### src/rtl/decoder_hex_16_sched_if.sv
// rtl/decoder_hex_16_sched_if.sv - requester, decoder and display signal bundle for decoder_hex_16_sched
//
// Purpose: groups every non-clock/reset signal of the scheduler.
// Signals:
//   req        per-channel level request (requesters -> scheduler)
//   val        4-bit value per channel, channel i on val[4i+3:4i]
//   ack        one-cycle per-channel "published" pulse (scheduler -> requesters)
//   dec_x      registered drive to the shared decoder input
//   dec_h0/h1  decoder ones/tens digit, segment a..g, 1 = lit
//   disp_h0/h1 registered digits for the display driver
//   disp_ch    channel whose result is currently shown
//   disp_valid one-cycle pulse when disp_* update
//   busy       scheduler is servicing a channel
// Modports: master = environment side, slave = scheduler side.

interface decoder_hex_16_sched_if #(
    parameter int N_CH = 4
);
    logic [N_CH-1:0]   req;
    logic [4*N_CH-1:0] val;
    logic [N_CH-1:0]   ack;
    logic [3:0]        dec_x;
    logic [0:6]        dec_h0;
    logic [0:6]        dec_h1;
    logic [0:6]        disp_h0;
    logic [0:6]        disp_h1;
    logic [2:0]        disp_ch;
    logic              disp_valid;
    logic              busy;

    modport master (
        output req, val, dec_h0, dec_h1,
        input  ack, dec_x, disp_h0, disp_h1, disp_ch, disp_valid, busy
    );

    modport slave (
        input  req, val, dec_h0, dec_h1,
        output ack, dec_x, disp_h0, disp_h1, disp_ch, disp_valid, busy
    );
endinterface

### src/rtl/decoder_hex_16_sched.sv
// rtl/decoder_hex_16_sched.sv - round-robin scheduler sharing one hex-to-7seg decoder among N_CH requesters
//
// Purpose: grants one requesting channel at a time, drives its value to the
// external decoder, publishes the two decoded digits with the channel tag and
// an ack pulse, then holds for HOLD_CYC cycles before the next grant.
// Ports:
//   clk   system clock, rising edge
//   rst_n asynchronous active-low reset
//   bus   decoder_hex_16_sched_if.slave (req/val/ack, dec_*, disp_*, busy)

module decoder_hex_16_sched #(
    parameter int N_CH     = 4,
    parameter int HOLD_CYC = 16
) (
    input  logic                   clk,
    input  logic                   rst_n,
    decoder_hex_16_sched_if.slave  bus
);

    localparam int CNT_W = (HOLD_CYC > 1) ? $clog2(HOLD_CYC) : 1;

    typedef enum logic [1:0] {
        S_IDLE,
        S_DRIVE,
        S_SAMPLE,
        S_HOLD
    } state_e;

    state_e           state_q, state_d;
    logic [2:0]       ptr_q, ptr_d;
    logic [2:0]       grant_q, grant_d;
    logic [3:0]       dec_x_q, dec_x_d;
    logic [0:6]       disp_h0_q, disp_h0_d;
    logic [0:6]       disp_h1_q, disp_h1_d;
    logic [2:0]       disp_ch_q, disp_ch_d;
    logic             disp_valid_q, disp_valid_d;
    logic [N_CH-1:0]  ack_q, ack_d;
    logic [CNT_W-1:0] cnt_q, cnt_d;

    // Requests/values widened to the 8-channel maximum so a 3-bit index
    // can address them for any legal N_CH; absent channels read as zero.
    logic [7:0]       req_pad;
    logic [31:0]      val_pad;
    logic [7:0]       ack_onehot;
    logic [3:0]       cand;
    logic             pick_found;
    logic [2:0]       pick_idx;

    always_comb begin
        req_pad = '0;
        req_pad[N_CH-1:0] = bus.req;
        val_pad = '0;
        val_pad[4*N_CH-1:0] = bus.val;
    end

    // Round-robin search starting at ptr. Walking the offsets from the far
    // end back to zero lets the nearest requester overwrite any later one.
    always_comb begin
        pick_found = 1'b0;
        pick_idx   = ptr_q;
        cand       = '0;
        for (int k = N_CH - 1; k >= 0; k--) begin
            cand = {1'b0, ptr_q} + 4'(k);
            if (cand >= 4'(N_CH)) begin
                cand = cand - 4'(N_CH);
            end
            if (req_pad[cand[2:0]]) begin
                pick_found = 1'b1;
                pick_idx   = cand[2:0];
            end
        end
    end

    always_ff @(posedge clk or negedge rst_n) begin
        if (!rst_n) begin
            state_q      <= S_IDLE;
            ptr_q        <= '0;
            grant_q      <= '0;
            dec_x_q      <= '0;
            disp_h0_q    <= '0;
            disp_h1_q    <= '0;
            disp_ch_q    <= '0;
            disp_valid_q <= 1'b0;
            ack_q        <= '0;
            cnt_q        <= '0;
        end else begin
            state_q      <= state_d;
            ptr_q        <= ptr_d;
            grant_q      <= grant_d;
            dec_x_q      <= dec_x_d;
            disp_h0_q    <= disp_h0_d;
            disp_h1_q    <= disp_h1_d;
            disp_ch_q    <= disp_ch_d;
            disp_valid_q <= disp_valid_d;
            ack_q        <= ack_d;
            cnt_q        <= cnt_d;
        end
    end

    always_comb begin
        state_d      = state_q;
        ptr_d        = ptr_q;
        grant_d      = grant_q;
        dec_x_d      = dec_x_q;
        disp_h0_d    = disp_h0_q;
        disp_h1_d    = disp_h1_q;
        disp_ch_d    = disp_ch_q;
        disp_valid_d = 1'b0;
        ack_d        = '0;
        cnt_d        = cnt_q;
        ack_onehot   = 8'd1 << grant_q;

        case (state_q)
            S_IDLE: begin
                if (pick_found) begin
                    // Value is captured only here; later val/req changes
                    // cannot disturb the service in progress.
                    dec_x_d = val_pad[{pick_idx, 2'b00} +: 4];
                    grant_d = pick_idx;
                    state_d = S_DRIVE;
                end
            end
            S_DRIVE: begin
                // Settle cycle for the combinational decoder.
                state_d = S_SAMPLE;
            end
            S_SAMPLE: begin
                disp_h0_d    = bus.dec_h0;
                disp_h1_d    = bus.dec_h1;
                disp_ch_d    = grant_q;
                disp_valid_d = 1'b1;
                ack_d        = ack_onehot[N_CH-1:0];
                ptr_d        = (grant_q == 3'(N_CH - 1)) ? 3'd0 : grant_q + 3'd1;
                cnt_d        = CNT_W'(HOLD_CYC - 1);
                state_d      = S_HOLD;
            end
            S_HOLD: begin
                if (cnt_q == '0) begin
                    state_d = S_IDLE;
                end else begin
                    cnt_d = cnt_q - 1'b1;
                end
            end
            default: begin
                state_d = S_IDLE;
            end
        endcase
    end

    assign bus.dec_x      = dec_x_q;
    assign bus.disp_h0    = disp_h0_q;
    assign bus.disp_h1    = disp_h1_q;
    assign bus.disp_ch    = disp_ch_q;
    assign bus.disp_valid = disp_valid_q;
    assign bus.ack        = ack_q;
    assign bus.busy       = (state_q != S_IDLE);

endmodule

### src/flat_wrapper.sv
// flat-port wrapper written by rule: the top's interface ports become plain ports
module decoder_hex_16_sched_flat 
#(
    parameter int N_CH     = 4,
    parameter int HOLD_CYC = 16
)
  (clk, rst_n, bus_req, bus_val, bus_dec_h0, bus_dec_h1, bus_ack, bus_dec_x, bus_disp_h0, bus_disp_h1, bus_disp_ch, bus_disp_valid, bus_busy);
  decoder_hex_16_sched_if #(.N_CH(N_CH)) bus_i ();
  input  logic clk;
  input  logic rst_n;
  input wire logic [$bits(bus_i.req)-1:0] bus_req;
  input wire logic [$bits(bus_i.val)-1:0] bus_val;
  input wire logic [$bits(bus_i.dec_h0)-1:0] bus_dec_h0;
  input wire logic [$bits(bus_i.dec_h1)-1:0] bus_dec_h1;
  output wire logic [$bits(bus_i.ack)-1:0] bus_ack;
  output wire logic [$bits(bus_i.dec_x)-1:0] bus_dec_x;
  output wire logic [$bits(bus_i.disp_h0)-1:0] bus_disp_h0;
  output wire logic [$bits(bus_i.disp_h1)-1:0] bus_disp_h1;
  output wire logic [$bits(bus_i.disp_ch)-1:0] bus_disp_ch;
  output wire logic [$bits(bus_i.disp_valid)-1:0] bus_disp_valid;
  output wire logic [$bits(bus_i.busy)-1:0] bus_busy;
  assign bus_i.req = bus_req;
  assign bus_i.val = bus_val;
  assign bus_i.dec_h0 = bus_dec_h0;
  assign bus_i.dec_h1 = bus_dec_h1;
  assign bus_ack = bus_i.ack;
  assign bus_dec_x = bus_i.dec_x;
  assign bus_disp_h0 = bus_i.disp_h0;
  assign bus_disp_h1 = bus_i.disp_h1;
  assign bus_disp_ch = bus_i.disp_ch;
  assign bus_disp_valid = bus_i.disp_valid;
  assign bus_busy = bus_i.busy;
  decoder_hex_16_sched #(.N_CH(N_CH), .HOLD_CYC(HOLD_CYC)) u_core (.clk(clk), .rst_n(rst_n), .bus(bus_i));
endmodule
### config.mk
export PLATFORM = asap7
export DESIGN_NAME = decoder_hex_16_sched_flat
export DESIGN_NICKNAME = d
export VERILOG_FILES = /design/src/rtl/decoder_hex_16_sched_if.sv /design/src/rtl/decoder_hex_16_sched.sv /design/src/flat_wrapper.sv
export SDC_FILE = /design/constraint.sdc
export NUM_CORES = 1
export LEC_CHECK = 0
export ABC_AREA = 1
export BUFFER_PORTS_ARGS = -buffer_cell BUFx2_ASAP7_75t_R
export CAP_MARGIN = 20
export CORE_MARGIN = 0.5
export CORE_UTILIZATION = 49
export CORNER = BC
export DETAILED_ROUTE_END_ITERATION = 7
export PLACE_DENSITY = 0.78
export SLEW_MARGIN = 20
export SYNTH_ARGS = -nofsm -noshare
export SYNTH_HDL_FRONTEND = slang
export SYNTH_SLANG_ARGS = --single-unit
### constraint.sdc
# times in ps, capacitances in fF
create_clock -name clk -period 235 [get_ports clk]
set_input_delay 35.25 -clock clk [delete_from_list [all_inputs] [get_ports clk]]
set_output_delay 35.25 -clock clk [all_outputs]
set_load 1 [all_outputs]
# Yosys cells after proc, flatten, opt, wreduce, memory -nomap -nowiden
# Index checks and enable logic that the tools add are counted.
# op_classes
add_sub_neg,9
magnitude_cmp,8
eq_ne,7
shifts,2
muxes,28
n_reduce_logical,7
# op_table
operator,count
32-bit by 6-bit variable part select with 4-bit output,1
3-bit 2-to-1 mux,9
3-bit by 4-bit < comparator with 1-bit output (second input constant),4
1-bit binary-select mux with 3-bit select,4
4-bit by 3-bit greater-or-equal comparator with 1-bit output (second input constant),3
3-bit subtractor (second input constant),4
1-bit 2-to-1 mux,9
3-bit by 2-bit adder with 4-bit output (second input constant),2
4-bit 2-to-1 mux,2
2-bit case mux with 4 select lines,1
4-bit case mux with 2 select lines,1
2-bit AND reduction,3
3-bit by 1-bit adder with 4-bit output (second input constant),1
2-bit == test (second input constant),2
4-bit zero test,1
2-bit 2-to-1 mux,2
2-bit by 1-bit inequality test with 1-bit output (second input constant),2
2-bit nonzero test,2
1-bit by 3-bit left shift with 4-bit output (first input constant),1
4-bit by 1-bit subtractor with 4-bit output (second input constant),1
3-bit by 1-bit adder with 3-bit output (second input constant),1
3-bit by 2-bit == test with 1-bit output (second input constant),1
3-bit greater-or-equal comparator (second input constant),1
2-bit by 1-bit == test with 1-bit output (second input constant),1
other kinds (2),2
# totals
regBits,38
inputBits,36
output_inout_bits,27
elab_cells,71

# Depth between registers and ports, before layout
# Gate-level depths: netlist of the first run.
# logic_depth
word_depth,11
depth_mapped,13
ltp_nobuf,12

# Worst setup path before layout of the first run
# No wires, ideal clock.
# synth_timing
path_kind,reg-to-reg
startpoint,reg u_core.ptr_q[0]
endpoint,"reg u_core.dec_x_q[2], in the netlist u_core.bus.dec_x[2]"
setup_time_ps,15.0
arrival_ps,219.4
required_ps,220.0
slack_ps,0.6
path_stages_with_launch,13
path_buffers,2
period_less_slack_ps,234.4
cell_sequence,DFFASRHQNx1 -> BUFx6f -> BUFx12f -> NAND2x2 -> OAI21x1 -> NAND2x1 -> AOI21x1 -> AOI21x1 -> NOR3x1 -> NOR2x2 -> AND2x2 -> OAI21x1 -> AOI21x1
# synth_between
elab_chain_cells,10
elab_cells_between_ends,33
classes_between,add/sub: 7; order compare: 4; shift: 1; mux: 20; reduce/logical: 1
# synth_rtl
item,line_no,source
from (decl),decoder_hex_16_sched.sv:30,"logic [2:0] ptr_q, ptr_d;"
from (signal assigned),decoder_hex_16_sched.sv:88,ptr_q <= ptr_d;
3-bit by 2-bit adder with 4-bit output,decoder_hex_16_sched.sv:63,"cand = {1'b0, ptr_q} + 4'(k);"
4-bit by 3-bit greater-or-equal comparator with 1-bit output / 3-bit subtractor (equally long branches),"decoder_hex_16_sched.sv:64, decoder_hex_16_sched.sv:65",
3-bit 2-to-1 mux,decoder_hex_16_sched.sv:64,if (cand >= 4'(N_CH)) begin
1-bit binary-select mux with 3-bit select,decoder_hex_16_sched.sv:67,if (req_pad[cand[2:0]]) begin
1-bit 2-to-1 mux (not written as such),decoder_hex_16_sched.sv:67,
3-bit 2-to-1 mux / 1-bit 2-to-1 mux (equally long branches) (4 in series),decoder_hex_16_sched.sv:67,
32-bit by 6-bit variable part select with 4-bit output / 2-bit AND reduction (equally long branches),n/a,
to (signal assigned),decoder_hex_16_sched.sv:79,dec_x_q <= '0;
to (signal assigned),decoder_hex_16_sched.sv:90,dec_x_q <= dec_x_d;
to (decl),decoder_hex_16_sched.sv:32,"logic [3:0] dec_x_q, dec_x_d;"
# Parallel ways exist; a longest one is shown, timed or not. The select of a mux whose other input is x is not followed.
# A chain may end at the register's enable or synchronous reset.

# Worst setup path after layout of the first run
# layout_timing
startpoint,reg u_core.ptr_q[1]
endpoint,"reg u_core.dec_x_q[3], in the netlist u_core.bus.dec_x[3]"
# The elaborated chain is that of the path after synthesis.

==> flow_summary.toml, run 1 <==
[drt]
vias = 2393
postRouteAntennaNets = 0
viasPerCell = 5.617
wirelength_um = 577
drt_iter0_drc = 34
drc = 0
wirelength_m2_um = 228
dr_wl_m4_um = 46
wire_per_inst_um = 1.354
m3_length_um = 286
drtPass1Iterations = 2

[critical_path]
slowest_stage = "DFFASRHQNx1"
worst-endpoint-arrival_ps = 257
crit_buf_inv = 4
cp-start-kind = "flop"
reg2reg_slack_ps = 5
critPathCapture = "u_core.bus.dec_x[3]"
worst-setup-path-type = "flop to flop"
cp_num_cells = 12
r2r_end = "u_core.bus.dec_x[3]"
max_stage_delay_ps = 56
critPathCaptureType = "flop"
crit_chain = "INVx1, BUFx6f, AND3x1, INVx1, OAI21x1, OAI21x1, AOI21x1, BUFx6f, OAI21x1, NAND2x1, AOI21x1, AOI21x1"
reg2reg_from = "u_core.ptr_q[1]"
critPathTopFamily = "buffers and inverters"
cp-startpoint = "u_core.ptr_q[1]"
cp_max_fo = 8
worstPathRequired_ps = 263
ff2ff_path_depth = 12

[placed_design]
place_area_um2 = 41.52
routabilityCongestion = 0.5289
pre_cts_slack_ps = -1.257
dp_cells = 413
dpl.hpwl_um = 468.1
numPortBuffers = 62

[synth]
async_flop_share = 1.000
yosys_warnings = 1
synth_area_leaders = "DFFASRHQNx1 44%, OAI21x1 7.8%, NOR2x1 7.7%"
avgSynthCellArea_um2 = 0.1329
synth_area_um2 = 33.08
synth_top_area_frac = 0.4354
synth_flop_cell = "DFFASRHQNx1"
synth_commonest_cells = "46 x INVx1, 38 x DFFASRHQNx1, 29 x NOR2x1"
postSynthCellCount = 249
synth_seq_cells = 38
yosysMostFrequentCell = "INVx1"
synth.distinct_cells = 26
yosysTopAreaCell = "DFFASRHQNx1"
synth-seq-area-share = 0.4354

[clock_tree]
clk_pin_slew_ps = 26
cts_sinks = 38
cts_tree = "built"
numCtsBuffers = 5
clockRootBuffer = "BUFx2"
hold_buffers = 0
htree_levels = 2
clock_latency_ps = 38
cts_buffer_depth = 2

[die]
core_um2 = 66.05
pin_count = 63
initial_core_util = 0.5009
fp.dieW_um = 9.216
die-area_um2 = 84.93
die_h_um = 9.216
fp-row-count = 30

[power_and_ir_drop]
combPwrFrac = 0.639
power_mw = 1.736
swShare = 0.4425
p_seq_frac = 0.269
power_density_nw_per_um2 = 40200
p_int_mw = 0.9677
vdd.ir_drop.worst_uv = 7778
p_clk_frac = 0.092
leakage_nw = 21.28
switching_power_mw = 0.7682

[sta]
post-route-period-util = 0.9785
rsz0062_at_grt = "yes"
skew_ps = 3.286
fmax_mhz = 4349
hold_viol_final = 0
max_slew_margin = 0.6061
fin_ws_ps = 5.051
finalSetupTns_ps = 0
finalMaxSlewViolations = 0
finalSetupViolCount = 0
fin_crit_ps = 229.9
worst_slew_pin_slew_ps = 126.0

[hold_path]
hold_class = "input pin to flop"
min_from = "bus_dec_h1[5]"

[cells_and_area]
design_area_um2 = 43.19
drive_gt1_frac = 0.3388
diodes = 0
syn_to_final_growth_pct = 30.54
fin_nets = 401
finalNonFillerCells = 426

[global_route]
grt_usage = 0.08853
grt_overflow = 0
grt_max_degree = 39
grt_pass1_vias = 2378
grt_pass1_wl_um = 1001

[run_status]
outcome = "completed"

[flow_run]
drv_cap = 0
-- logic make-up after synthesis --
group | Yosys count | synth area share
XOR/XNOR | 2 | 0.009696
AND/OR/NAND/NOR | 76 | 0.2129
flip-flops | 38 | 0.4354
buffers and inverters | 56 | 0.09343
other | 1 | 0.001322
AO/OA/AOI/OAI | 76 | 0.2472
-- worst min-delay path by stage --
stage	end	slack, ps	cells after the start
after floorplan	u_core.bus.ack[0]	18	0
after global placement	u_core.cnt_q[3]	40	1
after detailed placement	u_core.cnt_q[3]	41	1
after CTS	u_core.bus.disp_h1[1]	5	2
after global routing	u_core.bus.disp_h1[3]	3	2
final	u_core.bus.disp_h1[1]	6	2
-- power by group through the flow --
stage          Combinational, mW  Sequential [mW]  Clock (mW)
2_1_floorplan              0.850            0.454           0
3_3_place_gp                1.03            0.471           0
3_5_place_dp                1.05            0.473           0
4_1_cts                     1.08            0.467       0.162
5_1_grt                     1.16            0.474       0.170
6_report                    1.11            0.466       0.160
-- worst reg2reg max path, delay by kind of cell (launching register included) --
family / cells / stage delay, ps
flops: 1 / 56
simple gates: 2 / 34
compound gates: 6 / 65
buf+inv: 4 / 65
-- metal layers --
metal	global-route usage	share of wire
M2	0.2067	0.40
M3	0.1723	0.50
M4	0.02814	0.080
M5	0.02633	0.028
M6	0	0
M7	0	0
-- cells in the final DEF, fill, tap and decap left out, types with 2 or more instances in the layout --
cell and instances:
AND2x2 17, AND3x1 5, AO21x1 22, AOI21x1 21
BUFx2 68, BUFx3 8, BUFx6f 9, DFFASRHQNx1 38
INVx1 45, INVx2 2, INVx4 2, NAND2x1 18
NOR2x1 28, NOR2x2 4, OA21x2 8, OAI21x1 22
TIEHIx1 38
-- final cells by class --
type | count | area (um2)
Sequential cell | 38 | 14.41
Clock inverter | 1 | 0.08748
Timing Repair Buffer | 80 | 6.605
Inverter | 48 | 2.172
Tap cell | 60 | 1.750
Multi-Input combinational cell | 154 | 15.73
Clock buffer | 7 | 0.7727
Tie cell | 38 | 1.662
Fill cell | 377 | 22.86
-- repair_timing --
item                                    in CTS  in global routing
endpoints found under the setup margin       4                  5
cloned                                       1                  0
pin swaps                                    1                  5
setup buffers                                2                  2
resized for setup                            3                  4
-- stage by stage --
stage	hold WS, ps	utilization
floorplan	18.35	-
global placement	40.18	0.6287
detailed placement	40.89	0.6287
CTS	5.123	0.6475
global route	3.085	0.6539
finish	5.620	0.6539
-- flip-flops by register name (all words and copies together) (netlist names) --
register and count:
u_core.bus.ack 4, u_core.bus.dec_x 4, u_core.bus.disp_ch 3, u_core.bus.disp_h0 7, u_core.bus.disp_h1 7, u_core.bus.disp_valid 1
u_core.cnt_q 4, u_core.grant_q 3, u_core.ptr_q 3, u_core.state_q 2
(Power assumes the default switching activity.)
==> run 2, diff against run 1 <==
--- a/config.mk
+++ b/config.mk
@@ -8,11 +8,13 @@
 export ABC_AREA = 1
 export BUFFER_PORTS_ARGS = -buffer_cell BUFx2_ASAP7_75t_R
 export CAP_MARGIN = 20
+export CELL_PAD_IN_SITES_DETAIL_PLACEMENT = 1
+export CELL_PAD_IN_SITES_GLOBAL_PLACEMENT = 1
 export CORE_MARGIN = 0.5
-export CORE_UTILIZATION = 49
+export CORE_UTILIZATION = 38
 export CORNER = BC
 export DETAILED_ROUTE_END_ITERATION = 7
-export PLACE_DENSITY = 0.78
+export PLACE_DENSITY_LB_ADDON = 0.1
 export SLEW_MARGIN = 20
 export SYNTH_ARGS = -nofsm -noshare
 export SYNTH_HDL_FRONTEND = slang
==> constraint.sdc (replaced) <==
# times in ps, capacitances in fF
create_clock -name clk -period 190 [get_ports clk]
set_input_delay 28.5 -clock clk [delete_from_list [all_inputs] [get_ports clk]]
set_output_delay 28.5 -clock clk [all_outputs]
set_load 1 [all_outputs]
==> flow_summary.toml, run 2 (synthesis results as in run 1) <==
[placed_design]
dp_cells = 427
dpl.hpwl_um = 489.1
numPortBuffers = 62
routabilityCongestion = 0.5144
pre_cts_slack_ps = -45.36

[cells_and_area]
syn_to_final_growth_pct = 36.84
drive_gt1_frac = 0.3798
final_cell_mix = "82 x BUFx2, 43 x INVx1, 38 x DFFASRHQNx1, 38 x TIEHIx1, 29 x NOR2x1"
fin_nets = 422
layout_commonest_cell = "BUFx2"
fin_util = 0.5310
finalNonFillerCells = 455
diodes = 0

[critical_path]
cp-start-kind = "flop"
worst-endpoint-arrival_ps = 260
worst-setup-path-type = "flop to flop"
worstPathRequired_ps = 217
cp_max_fo = 5
crit_chain = "BUFx3, XOR2x2, OAI21x1, INVx1, OA21x2, AOI21x1, AND2x2, NOR2x2, BUFx6f, OAI21x1, AOI21x1"
ff2ff_path_depth = 11
slowest_stage = "DFFASRHQNx1"
reg2reg_slack_ps = -44
critPathCaptureType = "flop"
max_stage_delay_ps = 52

[global_route]
grt_pass1_vias = 2624
grt_overflow = 0
grt_max_degree = 39
grt_pass1_wl_um = 1095
grt_usage = 0.07749

[sta]
fin_ws_ps = -43.75
finalSetupViolCount = 7
finalSetupTns_ps = -292.8
fin_crit_ps = 233.8
post-route-period-util = 1.230
hold_viol_final = 0
max_slew_margin = 0.5876
finalMaxSlewViolations = 0
rsz0062_at_grt = "yes"
fmax_mhz = 4278
skew_ps = 3.626
worst_slew_pin_slew_ps = 132.0

[die]
pin_count = 63
fp.dieW_um = 10.33
initial_core_util = 0.3880
die-area_um2 = 106.7
die_h_um = 10.33
core_um2 = 85.26
fp-row-count = 34

[drt]
viasPerCell = 5.567
drt_iter0_drc = 34
wire_per_inst_um = 1.398
drc = 0
vias = 2533
drtPass1Iterations = 4
postRouteAntennaNets = 0
wirelength_um = 636

[power_and_ir_drop]
p_seq_frac = 0.266
vdd.ir_drop.worst_uv = 8741
leakage_nw = 22.94
p_clk_frac = 0.091
swShare = 0.4415
power_mw = 2.170
power_density_nw_per_um2 = 47940
combPwrFrac = 0.642
switching_power_mw = 0.9583
p_int_mw = 1.212

[clock_tree]
cts_sinks = 38
cts_buffer_depth = 2
numCtsBuffers = 5
cts_tree = "built"
clockRootBuffer = "BUFx2"
clk_pin_slew_ps = 26
clock_latency_ps = 40
htree_levels = 2

[hold_path]
hold_class = "input pin to asynchronous set/reset pin"

[flow_run]
drv_cap = 0

[run_status]
outcome = "complete, but fails checks"
failed_checks = "setup timing"
run 2: routing by layer:
metal,routed length (um),global-route usage,share of wire
M2,244,0.1595,0.38
M3,327,0.1660,0.51
M4,38,0.02436,0.060
M5,25,0.02607,0.039
M6,0,0,0
M7,0,0,0
run 2: power by group through the flow:
stage	sequential, mW	combinational (mW)	clock [mW]
final	0.578	1.39	0.198
after floorplan	0.562	1.06	0
after global routing	0.589	1.47	0.210
after global placement	0.588	1.33	0
after CTS	0.580	1.39	0.202
after detailed placement	0.590	1.34	0
run 2: through the flow:
stage / area (um2) / hold WS [ps]
2_1_floorplan: 34.98 / 11.60
3_3_place_gp: 42.50 / 40.15
3_5_place_dp: 42.50 / 40.49
4_1_cts: 44.94 / 10.04
5_1_grt: 45.27 / 8.248
6_report: 45.27 / 6.659
run 2: worst max-delay path, delay by kind of cell, from the launching register on:
family / cells / cell delay (ps)
compound gates: 5 / 58
xor+xnor: 1 / 31
buf+inv: 3 / 47
flops: 1 / 52
simple gates: 2 / 30
run 2: area by class of cell:
cell class / instances / area, um2
Inverter: 48 / 2.216
Clock buffer: 8 / 0.8456
Tap cell: 68 / 1.983
Tie cell: 38 / 1.662
Sequential cell: 38 / 14.41
Fill cell: 654 / 39.99
Timing Repair Buffer: 101 / 8.077
Multi-Input combinational cell: 154 / 16.08
run 2: path summary, 6_finish.rpt:
path	startpoint	endpoint
setup / recovery	u_core.ptr_q[0]	u_core.bus.dec_x[0]
min in group clk	bus_dec_h1[6]	u_core.bus.disp_h1[0]
hold reg to reg	u_core.cnt_q[3]	u_core.cnt_q[3]
setup reg to reg	u_core.ptr_q[0]	u_core.bus.dec_x[0]
max in group asynchronous	rst_n	u_core.bus.dec_x[2]
hold / removal	rst_n	u_core.bus.disp_h0[4]
run 2: what timing repair did:
action | 4_1_cts | 5_1_grt
hold buffers | 14 | 0
endpoints found under the hold margin | 14 | 0
gates cloned | 0 | 1
setup endpoints to repair | 7 | 8
pin swaps | 18 | 10
resized for setup | 6 | 3
setup buffers | 3 | 2
